$ cat config.mk
export PLATFORM = asap7
export DESIGN_NAME = branch_pc_redirect_flat
export DESIGN_NICKNAME = d
export VERILOG_FILES = /design/src/rtl/branch_pc_redirect_if.sv /design/src/rtl/branch_pc_redirect.sv /design/src/flat_wrapper.sv
export SDC_FILE = /design/constraint.sdc
export NUM_CORES = 1
export LEC_CHECK = 0
export ABC_AREA = 1
export BUFFER_PORTS_ARGS = -buffer_cell BUFx2_ASAP7_75t_R
export CAP_MARGIN = 20
export CORE_MARGIN = 1.5
export CORE_UTILIZATION = 40
export CORNER = WC
export DETAILED_ROUTE_END_ITERATION = 12
export PLACE_DENSITY_LB_ADDON = 0.15
export SLEW_MARGIN = 20
export SYNTH_ARGS = -nofsm -noshare
export SYNTH_HDL_FRONTEND = slang
export SYNTH_SLANG_ARGS = --single-unit
$ cat constraint.sdc
# times in ps, capacitances in fF
create_clock -name clk -period 467 [get_ports clk]
set_clock_uncertainty 20 [all_clocks]
set_input_delay 0 -clock clk [delete_from_list [all_inputs] [get_ports clk]]
set_output_delay 0 -clock clk [all_outputs]
set_load 10 [all_outputs]
$ cat src/rtl/branch_pc_redirect_if.sv
// branch_pc_redirect_if: execute-to-fetch redirect bus and the PC/status it returns
interface branch_pc_redirect_if #(parameter int ADDR_W = 32);
    logic              stall;
    logic              branch_taken;
    logic [ADDR_W-1:0] branch_target;
    logic              jump;
    logic [ADDR_W-1:0] jump_target;
    logic              halt_req;
    logic [ADDR_W-1:0] pc;
    logic              pc_valid;
    logic              flush;
    logic              misalign_err;
    logic [15:0]       redirect_cnt;
    modport master (
        output stall, branch_taken, branch_target, jump, jump_target, halt_req,
        input  pc, pc_valid, flush, misalign_err, redirect_cnt
    );
    modport slave (
        input  stall, branch_taken, branch_target, jump, jump_target, halt_req,
        output pc, pc_valid, flush, misalign_err, redirect_cnt
    );
endinterface

$ cat src/rtl/branch_pc_redirect.sv
// branch_pc_redirect: owns the PC, applies branch/jump redirects and squashes wrong-path slots
module branch_pc_redirect #(
    parameter int                 ADDR_W       = 32,
    parameter logic [ADDR_W-1:0]  RESET_PC     = '0,
    parameter int                 PC_STEP      = 4,
    parameter int                 FLUSH_CYCLES = 2
) (
    input logic                 clk,
    input logic                 rst,
    branch_pc_redirect_if.slave bus
);
    typedef enum logic [1:0] {RUN, FLUSH, HALT} state_t;
    state_t            r_state;
    logic [3:0]        r_cnt;
    logic [ADDR_W-1:0] r_pc;
    logic              r_valid;
    logic              r_flush;
    logic              r_mis;
    logic [15:0]       r_rcnt;
    logic              w_redirect;
    logic [ADDR_W-1:0] w_target;
    assign w_redirect = bus.branch_taken | bus.jump;
    assign w_target   = bus.branch_taken ? bus.branch_target : bus.jump_target;
    assign bus.pc           = r_pc;
    assign bus.pc_valid     = r_valid;
    assign bus.flush        = r_flush;
    assign bus.misalign_err = r_mis;
    assign bus.redirect_cnt = r_rcnt;
    // PC/FSM update: rst > halt > stall > redirect > sequential; first post-reset edge only arms pc_valid
    always_ff @(posedge clk) begin
        if (rst) begin
            r_state <= RUN;
            r_cnt   <= '0;
            r_pc    <= RESET_PC;
            r_valid <= 1'b0;
            r_flush <= 1'b0;
            r_mis   <= 1'b0;
            r_rcnt  <= '0;
        end else if (bus.halt_req) begin
            r_state <= HALT;
            r_valid <= 1'b0;
            r_flush <= 1'b0;
        end else if (r_state != HALT && !bus.stall) begin
            if (!r_valid) begin
                r_valid <= 1'b1;
            end else if (r_state == RUN && w_redirect) begin
                r_pc    <= {w_target[ADDR_W-1:2], 2'b00};
                r_rcnt  <= r_rcnt + {15'd0, r_rcnt != 16'hFFFF};
                r_mis   <= r_mis | (w_target[1:0] != 2'b00);
                r_state <= FLUSH;
                r_cnt   <= 4'(FLUSH_CYCLES);
                r_flush <= 1'b1;
            end else begin
                r_pc <= r_pc + ADDR_W'(PC_STEP);
                if (r_state == FLUSH) begin
                    r_cnt <= r_cnt - 4'd1;
                    if (r_cnt == 4'd1) begin
                        r_state <= RUN;
                        r_flush <= 1'b0;
                    end
                end
            end
        end
    end
endmodule
$ cat src/flat_wrapper.sv
// flat-port wrapper written by rule: the top's interface ports become plain ports
module branch_pc_redirect_flat 
#(
    parameter int                 ADDR_W       = 32,
    parameter logic [ADDR_W-1:0]  RESET_PC     = '0,
    parameter int                 PC_STEP      = 4,
    parameter int                 FLUSH_CYCLES = 2
)
  (clk, rst, bus_stall, bus_branch_taken, bus_branch_target, bus_jump, bus_jump_target, bus_halt_req, bus_pc, bus_pc_valid, bus_flush, bus_misalign_err, bus_redirect_cnt);
  branch_pc_redirect_if #(.ADDR_W(ADDR_W)) bus_i ();
  input logic clk;
  input logic rst;
  input wire logic [$bits(bus_i.stall)-1:0] bus_stall;
  input wire logic [$bits(bus_i.branch_taken)-1:0] bus_branch_taken;
  input wire logic [$bits(bus_i.branch_target)-1:0] bus_branch_target;
  input wire logic [$bits(bus_i.jump)-1:0] bus_jump;
  input wire logic [$bits(bus_i.jump_target)-1:0] bus_jump_target;
  input wire logic [$bits(bus_i.halt_req)-1:0] bus_halt_req;
  output wire logic [$bits(bus_i.pc)-1:0] bus_pc;
  output wire logic [$bits(bus_i.pc_valid)-1:0] bus_pc_valid;
  output wire logic [$bits(bus_i.flush)-1:0] bus_flush;
  output wire logic [$bits(bus_i.misalign_err)-1:0] bus_misalign_err;
  output wire logic [$bits(bus_i.redirect_cnt)-1:0] bus_redirect_cnt;
  assign bus_i.stall = bus_stall;
  assign bus_i.branch_taken = bus_branch_taken;
  assign bus_i.branch_target = bus_branch_target;
  assign bus_i.jump = bus_jump;
  assign bus_i.jump_target = bus_jump_target;
  assign bus_i.halt_req = bus_halt_req;
  assign bus_pc = bus_i.pc;
  assign bus_pc_valid = bus_i.pc_valid;
  assign bus_flush = bus_i.flush;
  assign bus_misalign_err = bus_i.misalign_err;
  assign bus_redirect_cnt = bus_i.redirect_cnt;
  branch_pc_redirect #(.ADDR_W(ADDR_W), .RESET_PC(RESET_PC), .PC_STEP(PC_STEP), .FLUSH_CYCLES(FLUSH_CYCLES)) u_core (.clk(clk), .rst(rst), .bus(bus_i));
endmodule
Yosys cells after proc, flatten, opt, wreduce, memory -nomap -nowiden. Index checks and enable logic that the tools add are counted.

Bitwise gates (word level): 3. Order comparisons: 0. Multipliers: 0. Equal/unequal tests: 4. Reductions and logical operators: 17. Divide/modulo/power cells: 0. Mux-type cells: 13. Shifts and indexed selects: 0. $add $sub $neg: 3.

Operators with widths (count): $mux W32 (2); $add A32 B3 Y32 const B (1); $add A16 B1 Y16 (1); $ne A16 B16 Y1 const B (1); $reduce_and A4 Y1 (4); $mux W2 (6); $reduce_bool A2 Y1 (5); $mux W4 (2); $reduce_bool A3 Y1 (2); $eq A4 B1 Y1 const B (1); $sub A4 B1 Y4 const B (1); $mux W1 (3); $reduce_and A3 Y1 (1); $eq A2 B1 Y1 const B (1); $logic_and A1 B1 Y1 (2); $logic_not A2 Y1 (1); $ne A2 B2 Y1 const B (1); $or A1 B1 Y1 (2); $reduce_or A2 Y1 (1); $logic_not A1 Y1 (1); $not A1 Y1 (1).

Bits of input ports: 70. RAM bits: 0. Logic and storage cells: 48. ROM bits: 0. Bits in latches: 0. Register bits after elaboration: 57. Memories: 0.

Depth between registers and ports, before layout. Gate-level depths: netlist of the first run.

Depth in word-level cells: 7. Mapped depth: 9. Mapped depth without buffers: 9.

Least setup slack after synthesis of the first run. Ideal clock, no wire load.

Path kind: register to register. Start point: register u_core.r_pc[14] (netlist: u_core.bus.pc[14]). End point: register u_core.r_pc[26] (netlist: u_core.bus.pc[26]). Arrival time: 418.2 ps. Setup slack: -1.2 ps. Cell stages (with the launch flop): 9. Cell sequence: DFFHQNx1 -> INVx1 -> NAND2x1 -> NOR3x1 -> INVx1 -> NOR2x2 -> AO21x1 -> AND2x2 -> NOR2x2.

Word-level cells in the longest chain between the ends: 2.

RTL lines: start, declared (line branch_pc_redirect.sv:15) `logic [ADDR_W-1:0] r_pc;`; start signal, assigned (line branch_pc_redirect.sv:47) `r_pc <= {w_target[ADDR_W-1:2], 2'b00};`; start signal, assigned (line branch_pc_redirect.sv:54) `r_pc <= r_pc + ADDR_W'(PC_STEP);`; $add A32 B3 Y32 (line branch_pc_redirect.sv:54); $mux W32 (line branch_pc_redirect.sv:46) `end else if (r_state == RUN && w_redirect) begin`.

No other way between the ends. A chain may end at the register's enable or synchronous reset.

Worst setup path after layout of the first run.
Start point: register u_core.r_pc[3] (netlist: u_core.bus.pc[3]). End point: register u_core.r_pc[26] (netlist: u_core.bus.pc[26]).

The elaborated chain is that of the path after synthesis.

==> results of run 1 <==
==> cells by family (layout without fill, tap and decap cells) <==
group,count (synthesis),after routing
flip-flops,54,54
other,1,2
AO/OA/AOI/OAI,159,159
buffers and inverters,102,324
AND/OR/NAND/NOR,222,222
XOR/XNOR,2,2
==> how the worst max path moves through the flow <==
stage / endpoint / slack (ps) / cells past startpoint
3_5_place_dp: u_core.bus.pc[7]$_SDFFE_PP0P_ / 14 / 6
3_3_place_gp: u_core.bus.pc[7]$_SDFFE_PP0P_ / 23 / 6
6_report: u_core.bus.pc[26]$_SDFFE_PP0P_ / 20 / 8
5_1_grt: u_core.bus.pc[26]$_SDFFE_PP0P_ / 0.7 / 8
2_1_floorplan: u_core.bus.pc[26]$_SDFFE_PP0P_ / 9 / 7
4_1_cts: u_core.bus.pc[7]$_SDFFE_PP0P_ / 10 / 6
==> placed cells by master, fill, tap and decap left out, types with 4 or more instances in the layout <==
master / instances
NOR3x1_ASAP7_75t_R: 5
OA21x2_ASAP7_75t_R: 23
OAI21x1_ASAP7_75t_R: 17
OA211x2_ASAP7_75t_R: 22
AO21x1_ASAP7_75t_R: 49
BUFx6f_ASAP7_75t_R: 4
OR2x2_ASAP7_75t_R: 24
NAND2x1_ASAP7_75t_R: 45
BUFx2_ASAP7_75t_R: 236
INVx1_ASAP7_75t_R: 61
BUFx4_ASAP7_75t_R: 5
NAND2x2_ASAP7_75t_R: 4
NOR2x2_ASAP7_75t_R: 6
NOR2x1_ASAP7_75t_R: 57
OR3x1_ASAP7_75t_R: 7
NAND3x1_ASAP7_75t_R: 16
AND3x1_ASAP7_75t_R: 22
INVx2_ASAP7_75t_R: 10
AND2x2_ASAP7_75t_R: 25
DFFHQNx1_ASAP7_75t_R: 54
AOI21x1_ASAP7_75t_R: 43
==> worst reg2reg max path: cells and delay by family (launching register included) <==
family / cells / stage delay (ps)
AOI/OAI and AO/OA: 1 / 43
and+or+nand+nor: 7 / 261
DFF: 1 / 102
==> timing repair <==
action	4_1_cts	5_1_grt
resized for setup	0	1
setup buffers	0	0
setup endpoints to repair	0	1
hold buffers	100	1
hold endpoints to repair	46	1
==> routing by layer <==
metal  GRT usage, %  wire length [um]
M4             2.40               112
M7                0                 0
M3             16.4               756
M5             2.94                88
M6                0                 0
M2             15.9               569
==> through the flow <==
step	util, %	instances	setup WS (ps)	hold slack, ps
CTS	54.1	852	10.0	1.22
floorplan	-	541	9.37	-2.66
finish	54.2	853	19.6	4.54
global route	54.2	853	0.737	2.88
global placement	48.3	744	22.7	26.8
detailed placement	48.3	744	14.4	27.7
==> final cells by class <==
class                   count  area, um2
fillers                   864       68.9
multi-input cells         383       40.0
repair buffers            243       18.1
flip-flops and latches     54       15.7
inverters                  73       3.40
well taps                  90       2.62
clock buffers               7       1.39
tie cells                   2     0.0875
clock inverters             1     0.0729
==> sequential cells by signal, summed over array words and instances (netlist names) <==
signal,count
u_core.bus.pc,30
u_core.bus.misalign_err,1
u_core.bus.flush,1
u_core.r_state,1
u_core.bus.redirect_cnt,16
u_core.r_cnt,4
u_core.bus.pc_valid,1
==> power breakdown <==
part	switching [mW]	internal [mW]	total [mW]
Combinational	0.0264	0.0294	0.0568
Sequential	0.00124	0.109	0.110
Clock	0.0377	0.0496	0.0873
==> impl_table.tex, run 1 <==
\begin{tabular}{lr}
\hline
Metric & Value \\
\hline
\multicolumn{2}{l}{\textbf{Die}} \\
Number of standard-cell rows in the floorplan & between 40 and 50 \\
Starting utilization of the core area & approximately two fifths \\
Die area & 237 um2 \\
Placeable core area & $\sim$150 um2 \\
Top-level port count & about 120 \\
Vertical extent of the die & between 15 and 20 um \\
Die outline width & around 15 um \\
\multicolumn{2}{l}{\textbf{Logic synthesis}} \\
Portion of synthesized cell area occupied by the leading cell type & between 20\% and 30\% \\
Ranking of synthesized cells by instance count & INVx1\_ASAP7\_75t\_R (64), NOR2x1\_ASAP7\_75t\_R (57), DFFHQNx1\_ASAP7\_75t\_R (54), AO21x1\_ASAP7\_75t\_R (49), NAND2x1\_ASAP7\_75t\_R (45) \\
Asr flop ratio synth & 0\% \\
Simple-gate share of the synthesized area & approximately 37\% \\
Most common cell in the synthesized netlist & INVx1\_ASAP7\_75t\_R \\
Area of the mapped netlist & around 61 um2 \\
Mapped Avg Cell Area & 0.114 um2 \\
Ranking of synthesized cells by area & DFFHQNx1\_ASAP7\_75t\_R (26\%), AOI21x1\_ASAP7\_75t\_R (8.2\%), NOR2x1\_ASAP7\_75t\_R (8.1\%) \\
Combinational family with the most area after synthesis & simple AND/OR/NAND/NOR gates \\
Flip-flop cell with the highest count after synthesis & DFFHQNx1\_ASAP7\_75t\_R \\
Fraction of the mapped netlist area in compound gates & roughly 28\% \\
Synthesis Warnings & 1 \\
Distinct cells, synth & 32 \\
Number of standard cells after synthesis & 540 \\
Fraction of synthesized cell area in xor and xnor cells & less than 1\% \\
Cell taking the most area after synthesis & DFFHQNx1\_ASAP7\_75t\_R \\
Fraction of the mapped netlist area in adder cells & 0\% \\
Number of register bits inferred by synthesis & 54 \\
Post-synthesis sequential area ratio & around a quarter \\
\multicolumn{2}{l}{\textbf{Worst setup path}} \\
R2R Path Start & u\_core.bus.pc[3]\$\_SDFFE\_PP0P\_ \\
Source of the critical timing path & u\_core.bus.pc[3]\$\_SDFFE\_PP0P\_ \\
Slack of the worst reg-to-reg path & $\sim$20 ps \\
Worst stage delay on the critical path & between 100 and 150 ps \\
Family of cells with the greatest summed delay on the critical path & simple AND/OR/NAND/NOR gates \\
Required time at the worst-slack endpoint & between 500 and 600 ps \\
Register-to-Register Path Depth & 8 \\
Slowest-stage cell, CP & DFFHQNx1\_ASAP7\_75t\_R \\
Endpoint type of the worst setup path & register \\
Largest fanout on the critical path & 9 \\
Cell Chain, Critical Path & NOR2x1 -> NAND2x2 -> NOR2x2 -> NAND2x2 -> NOR2x2 -> AO21x1 -> AND2x2 -> NOR2x2 \\
Crit Path Class & register to register \\
Critical path data arrival time & just under 500 ps \\
Library cell appearing most often on the critical path & NOR2x2\_ASAP7\_75t\_R \\
Crit path buf inv count & 0 \\
Worst flop-to-flop path endpoint & u\_core.bus.pc[26]\$\_SDFFE\_PP0P\_ \\
Startpoint type of the worst setup path & register \\
\multicolumn{2}{l}{\textbf{Global route}} \\
Wire length of the first global-routing pass & $\sim$2500 um \\
Pin count of the biggest net entering global routing & 33 \\
Overall track demand over capacity in global routing & 7.79\% \\
GR Overflow Total & 0 \\
Vias in the first global route & between 5,000 and 6,000 \\
\multicolumn{2}{l}{\textbf{Finish}} \\
Non-Filler Cell Area, Final & roughly 81 um2 \\
Area growth from synthesis to layout & 32.4\% \\
Post-layout nets & approximately 830 \\
Fraction of layout cells with a size suffix above 1 & between 40\% and 50\% \\
Ant. Diodes & 0 \\
\multicolumn{2}{l}{\textbf{Placed design}} \\
Buffers added on ports & between 100 and 150 \\
Estimated wirelength of the detail-placed design & between 1000 and 1500 um \\
Placed Instance Area & approximately 73 um2 \\
Global placement routability congestion & $\sim$0.54 \\
\multicolumn{2}{l}{\textbf{Clock network}} \\
Max Buffers Root-to-Sink & 2 \\
Reg clk slew, reported paths & 47 ps \\
TritonCTS sink count & 54 \\
Number of buffers added by the clock tree synthesis step & 5 \\
Clock tree from TritonCTS & built \\
Latest clock arrival within the worst-skew pair & 90 ps \\
Root Driver & BUFx4\_ASAP7\_75t\_R \\
Maximum level of the CTS H-tree & 2 \\
\multicolumn{2}{l}{\textbf{Routing}} \\
DRC violation count after routing & 0 \\
Post-DR vias/cell & approximately 6.3 \\
Antenna Nets Post-Route & 0 \\
Initial DRC Count & 49 \\
Total number of vias & $\sim$5,400 \\
Detail-routed net length per standard cell & between 1.5 and 2 um \\
Number of optimization iterations in the first detailed-route pass & 3 \\
Routed wire length & about 1500 um \\
\multicolumn{2}{l}{\textbf{Worst hold path}} \\
Endpoint, Worst Hold & u\_core.bus.pc[18]\$\_SDFFE\_PP0P\_ \\
Hold crit path type & input pin to register \\
Hold-critical path depth & 6 \\
Min-Delay Startpoint & bus\_jump\_target[18] \\
\multicolumn{2}{l}{\textbf{Power}} \\
Pwr Total & approximately 250 uW \\
Total leakage power & between 1000 and 1500 nW \\
IR drop worst, VDD & around 0.0014 V \\
Cell Pwr Density & around 3100 nW/um2 \\
\multicolumn{2}{l}{\textbf{Timing}} \\
Hold Fails Final Rpt & 0 \\
Headroom to the max-slew limit & 35.4\% \\
Pins over their slew limit & 0 \\
Setup TNS after final layout & 0 ps \\
Setup repair after global routing missed its margin & false \\
F\_max & roughly 2.2 GHz \\
Final count of negative-setup-slack endpoints & 0 \\
Slew at the pin with the worst max-slew slack & about 210 ps \\
Final period util & between 90\% and 100\% \\
Final min period & around 450 ps \\
\multicolumn{2}{l}{\textbf{Job}} \\
Maximum capacitance violations & 0 \\
\multicolumn{2}{l}{\textbf{Outcome}} \\
Run status & finished, final reports clean \\
\hline
\end{tabular}
Power figures use the tool's default switching activity.
==> run 2: changes to the inputs <==
Settings changed: REMOVE_ABC_BUFFERS set to 1, SKIP_CTS_REPAIR_TIMING set to 1.
==> run 2 against run 1 <==
  * Setup slack lost 4.6 ps
  * Via count grew 0.24%
  * Sequential share of layout area grew 0.087 points
  * Critical path depth shrank 1
  * Count of clock-buffer cells in the layout shrank 1
  * Clock power shrank 15%
  * Final cell count shrank 0.23%
  * Global-route usage shrank 0.29 points
  * Sequential power is essentially flat
  * Worst hold slack lost 4.1 ps
  * Critical path type unchanged
  * Largest cell class unchanged
==> impl_table.tex, run 2 (synthesis results as in run 1) <==
\begin{tabular}{lr}
\hline
Metric & Value \\
\hline
\multicolumn{2}{l}{\textbf{Outcome}} \\
Run status & finished, final reports clean \\
\multicolumn{2}{l}{\textbf{Timing}} \\
Hold Fails Final Rpt & 0 \\
Final period util & a little over nine tenths \\
Final count of negative-setup-slack endpoints & 0 \\
Setup TNS after final layout & 0 ps \\
Setup repair after global routing missed its margin & false \\
Slew at the pin with the worst max-slew slack & roughly 220 ps \\
Pins over their slew limit & 0 \\
Final min period & approximately 450 ps \\
F\_max & about 2.2 GHz \\
Hold Slack & around 0.45 ps \\
Headroom to the max-slew limit & 32.7\% \\
\multicolumn{2}{l}{\textbf{Routing}} \\
Initial DRC Count & 53 \\
Routed wire length & roughly 1600 um \\
Post-DR vias/cell & around 6.3 \\
DRC violation count after routing & 0 \\
Number of optimization iterations in the first detailed-route pass & 4 \\
Detail-routed net length per standard cell & about 1.8 um \\
Total number of vias & between 5,000 and 6,000 \\
Antenna Nets Post-Route & 0 \\
\multicolumn{2}{l}{\textbf{Worst setup path}} \\
Required time at the worst-slack endpoint & $\sim$520 ps \\
Largest fanout on the critical path & 9 \\
Worst flop-to-flop path endpoint & u\_core.bus.pc[26]\$\_SDFFE\_PP0P\_ \\
Library cell appearing most often on the critical path & NOR2x2\_ASAP7\_75t\_R \\
Slack of the worst reg-to-reg path & approximately 15 ps \\
R2R Path Start & u\_core.bus.flush\$\_SDFFE\_PP0P\_ \\
Startpoint type of the worst setup path & register \\
Slowest-stage cell, CP & DFFHQNx1\_ASAP7\_75t\_R \\
Register-to-Register Path Depth & 7 \\
Worst stage delay on the critical path & roughly 110 ps \\
Crit Path Class & register to register \\
Cell Chain, Critical Path & AOI21x1 -> NAND3x2 -> NOR2x2 -> BUFx2 -> AO21x1 -> AND2x2 -> NOR2x2 \\
Critical path data arrival time & between 500 and 600 ps \\
Endpoint type of the worst setup path & register \\
\multicolumn{2}{l}{\textbf{Die}} \\
Placeable core area & $\sim$150 um2 \\
Starting utilization of the core area & between 40\% and 50\% \\
Die outline width & between 15 and 20 um \\
Number of standard-cell rows in the floorplan & between 40 and 50 \\
Die area & roughly 240 um2 \\
Top-level port count & about 120 \\
Vertical extent of the die & $\sim$15 um \\
\multicolumn{2}{l}{\textbf{Clock network}} \\
Max Buffers Root-to-Sink & 2 \\
Root Driver & BUFx4\_ASAP7\_75t\_R \\
TritonCTS sink count & 54 \\
Number of buffers added by the clock tree synthesis step & 5 \\
Reg clk slew, reported paths & roughly 49 ps \\
Maximum level of the CTS H-tree & 2 \\
Clock tree from TritonCTS & built \\
Latest clock arrival within the worst-skew pair & $\sim$90 ps \\
\multicolumn{2}{l}{\textbf{Job}} \\
Maximum capacitance violations & 0 \\
\multicolumn{2}{l}{\textbf{Finish}} \\
Area growth from synthesis to layout & 31.8\% \\
Post-layout nets & 830 \\
Number of fill cells & between 800 and 900 \\
Post-Layout Cell Count & between 800 and 900 \\
Post-route core utilization & between 50 and 60\% \\
Fraction of layout cells with a size suffix above 1 & 49.3\% \\
Number of flip-flops in the largest register & 30 \\
Highest-count cells in the layout ignoring fill and taps & BUFx2\_ASAP7\_75t\_R (234), INVx1\_ASAP7\_75t\_R (62), NOR2x1\_ASAP7\_75t\_R (57) \\
Most frequent standard cell in the layout excluding fill and tap cells & BUFx2\_ASAP7\_75t\_R \\
Ant. Diodes & 0 \\
\multicolumn{2}{l}{\textbf{Global route}} \\
Overall track demand over capacity in global routing & 7.50\% \\
Pin count of the biggest net entering global routing & 33 \\
GR Overflow Total & 0 \\
Vias in the first global route & $\sim$4,800 \\
Wire length of the first global-routing pass & $\sim$2400 um \\
\multicolumn{2}{l}{\textbf{Power}} \\
Total leakage power & roughly 1100 nW \\
Cell Pwr Density & $\sim$3000 nW/um2 \\
IR drop worst, VDD & between 0.001 and 0.0015 V \\
\multicolumn{2}{l}{\textbf{Placed design}} \\
Estimated wirelength of the detail-placed design & between 1000 and 1500 um \\
Global placement routability congestion & roughly 0.55 \\
Buffers added on ports & $\sim$120 \\
Placed insts & approximately 740 \\
\multicolumn{2}{l}{\textbf{Worst hold path}} \\
Min-Delay Startpoint & bus\_jump\_target[18] \\
Hold crit path type & input pin to register \\
Hold-critical path depth & 6 \\
Endpoint, Worst Hold & u\_core.bus.pc[18]\$\_SDFFE\_PP0P\_ \\
\hline
\end{tabular}
run 2: area by class of cell:
class	count	area (um2)	area share, %
Timing Repair Buffer	241	18.0	22.2
Inverter	73	3.38	4.18
Multi-Input combinational cell	383	40.0	49.4
Tap cell	90	2.62	3.24
Clock inverter	2	0.219	0.270
Tie cell	2	0.0875	0.108
Sequential cell	54	15.7	19.4
Clock buffer	6	0.948	1.17
run 2: through the flow:
| step | power (mW) | setup WS [ps] | cell area [um2] |
|---|---|---|---|
| 2_1_floorplan | 0.143 | -222 | 59.2 |
| 3_3_place_gp | 0.159 | 22.9 | 72.0 |
| 3_5_place_dp | 0.159 | 17.4 | 72.0 |
| 4_1_cts | 0.231 | 12.3 | 73.2 |
| 5_1_grt | 0.247 | 1.54 | 81.0 |
| 6_report | 0.240 | 15.0 | 81.0 |
run 2: report_power, final:
part | internal, mW | switching [mW]
clock | 0.0346 | 0.0393
combinational | 0.0288 | 0.0262
sequential | 0.109 | 0.00126
total | 0.172 | 0.0668
run 2: how the worst max path moves through the flow:
stage	start	endpoint	slack (ps)	cells past startpoint
CTS	u_core.bus.flush$_SDFFE_PP0P_	u_core.bus.pc[26]$_SDFFE_PP0P_	12	7
finish	u_core.bus.flush$_SDFFE_PP0P_	u_core.bus.pc[26]$_SDFFE_PP0P_	15	7
detailed placement	u_core.bus.flush$_SDFFE_PP0P_	u_core.bus.pc[26]$_SDFFE_PP0P_	17	7
global route	u_core.bus.flush$_SDFFE_PP0P_	u_core.bus.pc[26]$_SDFFE_PP0P_	2	7
floorplan	u_core.bus.flush$_SDFFE_PP0P_	u_core.bus.pc[23]$_SDFFE_PP0P_	-222	6
global placement	u_core.bus.flush$_SDFFE_PP0P_	u_core.bus.pc[11]$_SDFFE_PP0P_	23	8
run 2: layer usage:
| metal | wire [um] | track usage [%] | vias to the layer above | share of wire (%) |
|---|---|---|---|---|
| M7 | 0 | 0 | - | 0 |
| M4 | 112 | 2.79 | 76 | 7.2 |
| M3 | 779 | 15.5 | 254 | 50 |
| M5 | 75 | 2.27 | 0 | 4.8 |
| M2 | 599 | 15.8 | 2843 | 38 |
| M6 | 0 | 0 | 0 | 0 |
| M1 | - | - | 2202 | - |
run 2: critical path: cells and delay by family (launching register included):
| kind | cells | cell delay [ps] |
|---|---|---|
| AOI/OAI and AO/OA | 2 | 91 |
| buffers and inverters | 1 | 52 |
| DFF | 1 | 113 |
| and+or+nand+nor | 4 | 153 |
==> run 3: changes to the inputs <==
Settings changed: RECOVER_POWER set to 25.
==> run 3 against run 2 <==
  * Setup slack unchanged
  * Worst hold slack did not move
  * Largest power group unchanged
  * Sequential share of layout area hardly changed
  * Highest routed layer unchanged
==> impl_table.tex, run 3 (synthesis results as in run 1) <==
\begin{tabular}{lr}
\hline
Metric & Value \\
\hline
\multicolumn{2}{l}{\textbf{Outcome}} \\
Run status & finished, final reports clean \\
\multicolumn{2}{l}{\textbf{Worst setup path}} \\
Slack of the worst reg-to-reg path & roughly 15 ps \\
Startpoint type of the worst setup path & register \\
Register-to-Register Path Depth & 7 \\
R2R Path Start & u\_core.bus.flush\$\_SDFFE\_PP0P\_ \\
Critical path destination & u\_core.bus.pc[26]\$\_SDFFE\_PP0P\_ \\
Required time at the worst-slack endpoint & between 500 and 600 ps \\
Largest fanout on the critical path & 9 \\
Worst flop-to-flop path endpoint & u\_core.bus.pc[26]\$\_SDFFE\_PP0P\_ \\
Critical path data arrival time & $\sim$500 ps \\
Endpoint type of the worst setup path & register \\
Crit Path Class & register to register \\
Source of the critical timing path & u\_core.bus.flush\$\_SDFFE\_PP0P\_ \\
\multicolumn{2}{l}{\textbf{Die}} \\
Die area & 237 um2 \\
Die outline width & approximately 15 um \\
Starting utilization of the core area & 40.9\% \\
Placeable core area & approximately 150 um2 \\
Number of standard-cell rows in the floorplan & 45 \\
Vertical extent of the die & about 15 um \\
Top-level port count & $\sim$120 \\
\multicolumn{2}{l}{\textbf{Timing}} \\
Pins over their slew limit & 0 \\
Slew at the pin with the worst max-slew slack & around 220 ps \\
Final min period & about 450 ps \\
Final count of negative-setup-slack endpoints & 0 \\
Setup TNS after final layout & 0 ps \\
Hold Slack & $\sim$0.45 ps \\
Headroom to the max-slew limit & between 30\% and 40\% \\
Hold Fails Final Rpt & 0 \\
Setup repair after global routing missed its margin & false \\
F\_max & around 2.2 GHz \\
Final period util & between 90\% and 100\% \\
\multicolumn{2}{l}{\textbf{Clock network}} \\
Root Driver & BUFx4\_ASAP7\_75t\_R \\
Reg clk slew, reported paths & just under 50 ps \\
Latest clock arrival within the worst-skew pair & just over 90 ps \\
Clock tree from TritonCTS & built \\
Number of buffers added by the clock tree synthesis step & 5 \\
Max Buffers Root-to-Sink & 2 \\
Maximum level of the CTS H-tree & 2 \\
TritonCTS sink count & 54 \\
\multicolumn{2}{l}{\textbf{Finish}} \\
Most frequent standard cell in the layout excluding fill and tap cells & BUFx2\_ASAP7\_75t\_R \\
Ant. Diodes & 0 \\
Fraction of layout cells with a size suffix above 1 & approximately 49\% \\
Highest-count cells in the layout ignoring fill and taps & BUFx2\_ASAP7\_75t\_R (234), INVx1\_ASAP7\_75t\_R (63), NOR2x1\_ASAP7\_75t\_R (57) \\
Non-Filler Cell Area, Final & 81.0 um2 \\
Area growth from synthesis to layout & 31.8\% \\
Number of flip-flops in the largest register & 30 \\
Post-layout nets & 830 \\
\multicolumn{2}{l}{\textbf{Global route}} \\
Vias in the first global route & a little under 5,000 \\
GR Overflow Total & 0 \\
Overall track demand over capacity in global routing & 7.50\% \\
Pin count of the biggest net entering global routing & 33 \\
Wire length of the first global-routing pass & between 2000 and 2500 um \\
\multicolumn{2}{l}{\textbf{Routing}} \\
Number of optimization iterations in the first detailed-route pass & 4 \\
Detail-routed net length per standard cell & approximately 1.8 um \\
DRC violation count after routing & 0 \\
Total number of vias & about 5,400 \\
Post-DR vias/cell & 6.32 \\
M4 wire length & 112 um \\
Total routed wire length on the M2 layer & around 600 um \\
Routed wire length & $\sim$1600 um \\
Antenna Nets Post-Route & 0 \\
M3 wire length & $\sim$780 um \\
Top layer in use & M5 \\
Initial DRC Count & between 50 and 60 \\
\multicolumn{2}{l}{\textbf{Placed design}} \\
Estimated wirelength of the detail-placed design & around 1200 um \\
Buffers added on ports & around 120 \\
Placed Instance Area & 72.0 um2 \\
Global placement routability congestion & roughly 0.55 \\
\multicolumn{2}{l}{\textbf{Power}} \\
Pwr Total & 240 uW \\
IR drop worst, VDD & roughly 0.0012 V \\
Cell Pwr Density & slightly below 3000 nW/um2 \\
Total leakage power & 1070 nW \\
\multicolumn{2}{l}{\textbf{Job}} \\
Maximum capacitance violations & 0 \\
\multicolumn{2}{l}{\textbf{Worst hold path}} \\
Hold crit path type & input pin to register \\
\hline
\end{tabular}
==> run 3: cell count changes in the layout (fill, tap and decap cells not counted) <==
cell / delta
INVx1_ASAP7_75t_R: +1
INVx2_ASAP7_75t_R: -1
==> run 3: layer usage <==
| layer | track usage (%) | vias to the layer above |
|---|---|---|
| M7 | 0 | - |
| M6 | 0 | 0 |
| M5 | 2.27 | 0 |
| M4 | 2.79 | 76 |
| M3 | 15.5 | 254 |
| M2 | 15.8 | 2843 |
| M1 | - | 2202 |
==> run 3: how the worst min path moves through the flow <==
stage                                    from                                        to  depth (start not counted)
final                     bus_jump_target[18]            u_core.bus.pc[18]$_SDFFE_PP0P_                          6
after detailed placement         bus_halt_req            u_core.r_state[1]$_SDFFE_PP0P_                          2
after global routing      bus_jump_target[18]            u_core.bus.pc[18]$_SDFFE_PP0P_                          6
after CTS                        bus_halt_req            u_core.r_state[1]$_SDFFE_PP0P_                          2
after floorplan                           rst  u_core.bus.redirect_cnt[14]$_SDFFE_PP0P_                          1
after global placement           bus_halt_req            u_core.r_state[1]$_SDFFE_PP0P_                          2
==> run 3: cell type report <==
type                    count  area [um2]
repair buffers            241        18.0
multi-input cells         383        40.0
flip-flops and latches     54        15.7
fillers                   841        69.3
tie cells                   2      0.0875
clock buffers               6       0.948
inverters                  73        3.37
well taps                  90        2.62
clock inverters             2       0.219
==> run 3: critical path, cell delays in order (launching register included) <==
cell,delay (ps)
DFFHQNx1_ASAP7_75t_R,113
AOI21x1_ASAP7_75t_R,51
NAND3x2_ASAP7_75t_R,49
NOR2x2_ASAP7_75t_R,53
BUFx2_ASAP7_75t_R,52
AO21x1_ASAP7_75t_R,40
AND2x2_ASAP7_75t_R,36
NOR2x2_ASAP7_75t_R,15
==> run 3: metrics by stage <==
step,worst slack [ps],utilization (%),instances
after CTS,12.3,48.7,744
after detailed placement,17.4,47.9,736
after global routing,1.54,53.9,851
after global placement,22.9,47.9,736
final,15.0,53.9,851
after floorplan,-222,-,512
==> run 3: report_power, final <==
group	switching [mW]	leakage (nW)	total [mW]	internal, mW
clock network	0.0393	22.0	0.0740	0.0346
logic	0.0262	908	0.0559	0.0288
registers	0.00126	136	0.110	0.109
total	0.0668	1070	0.240	0.172
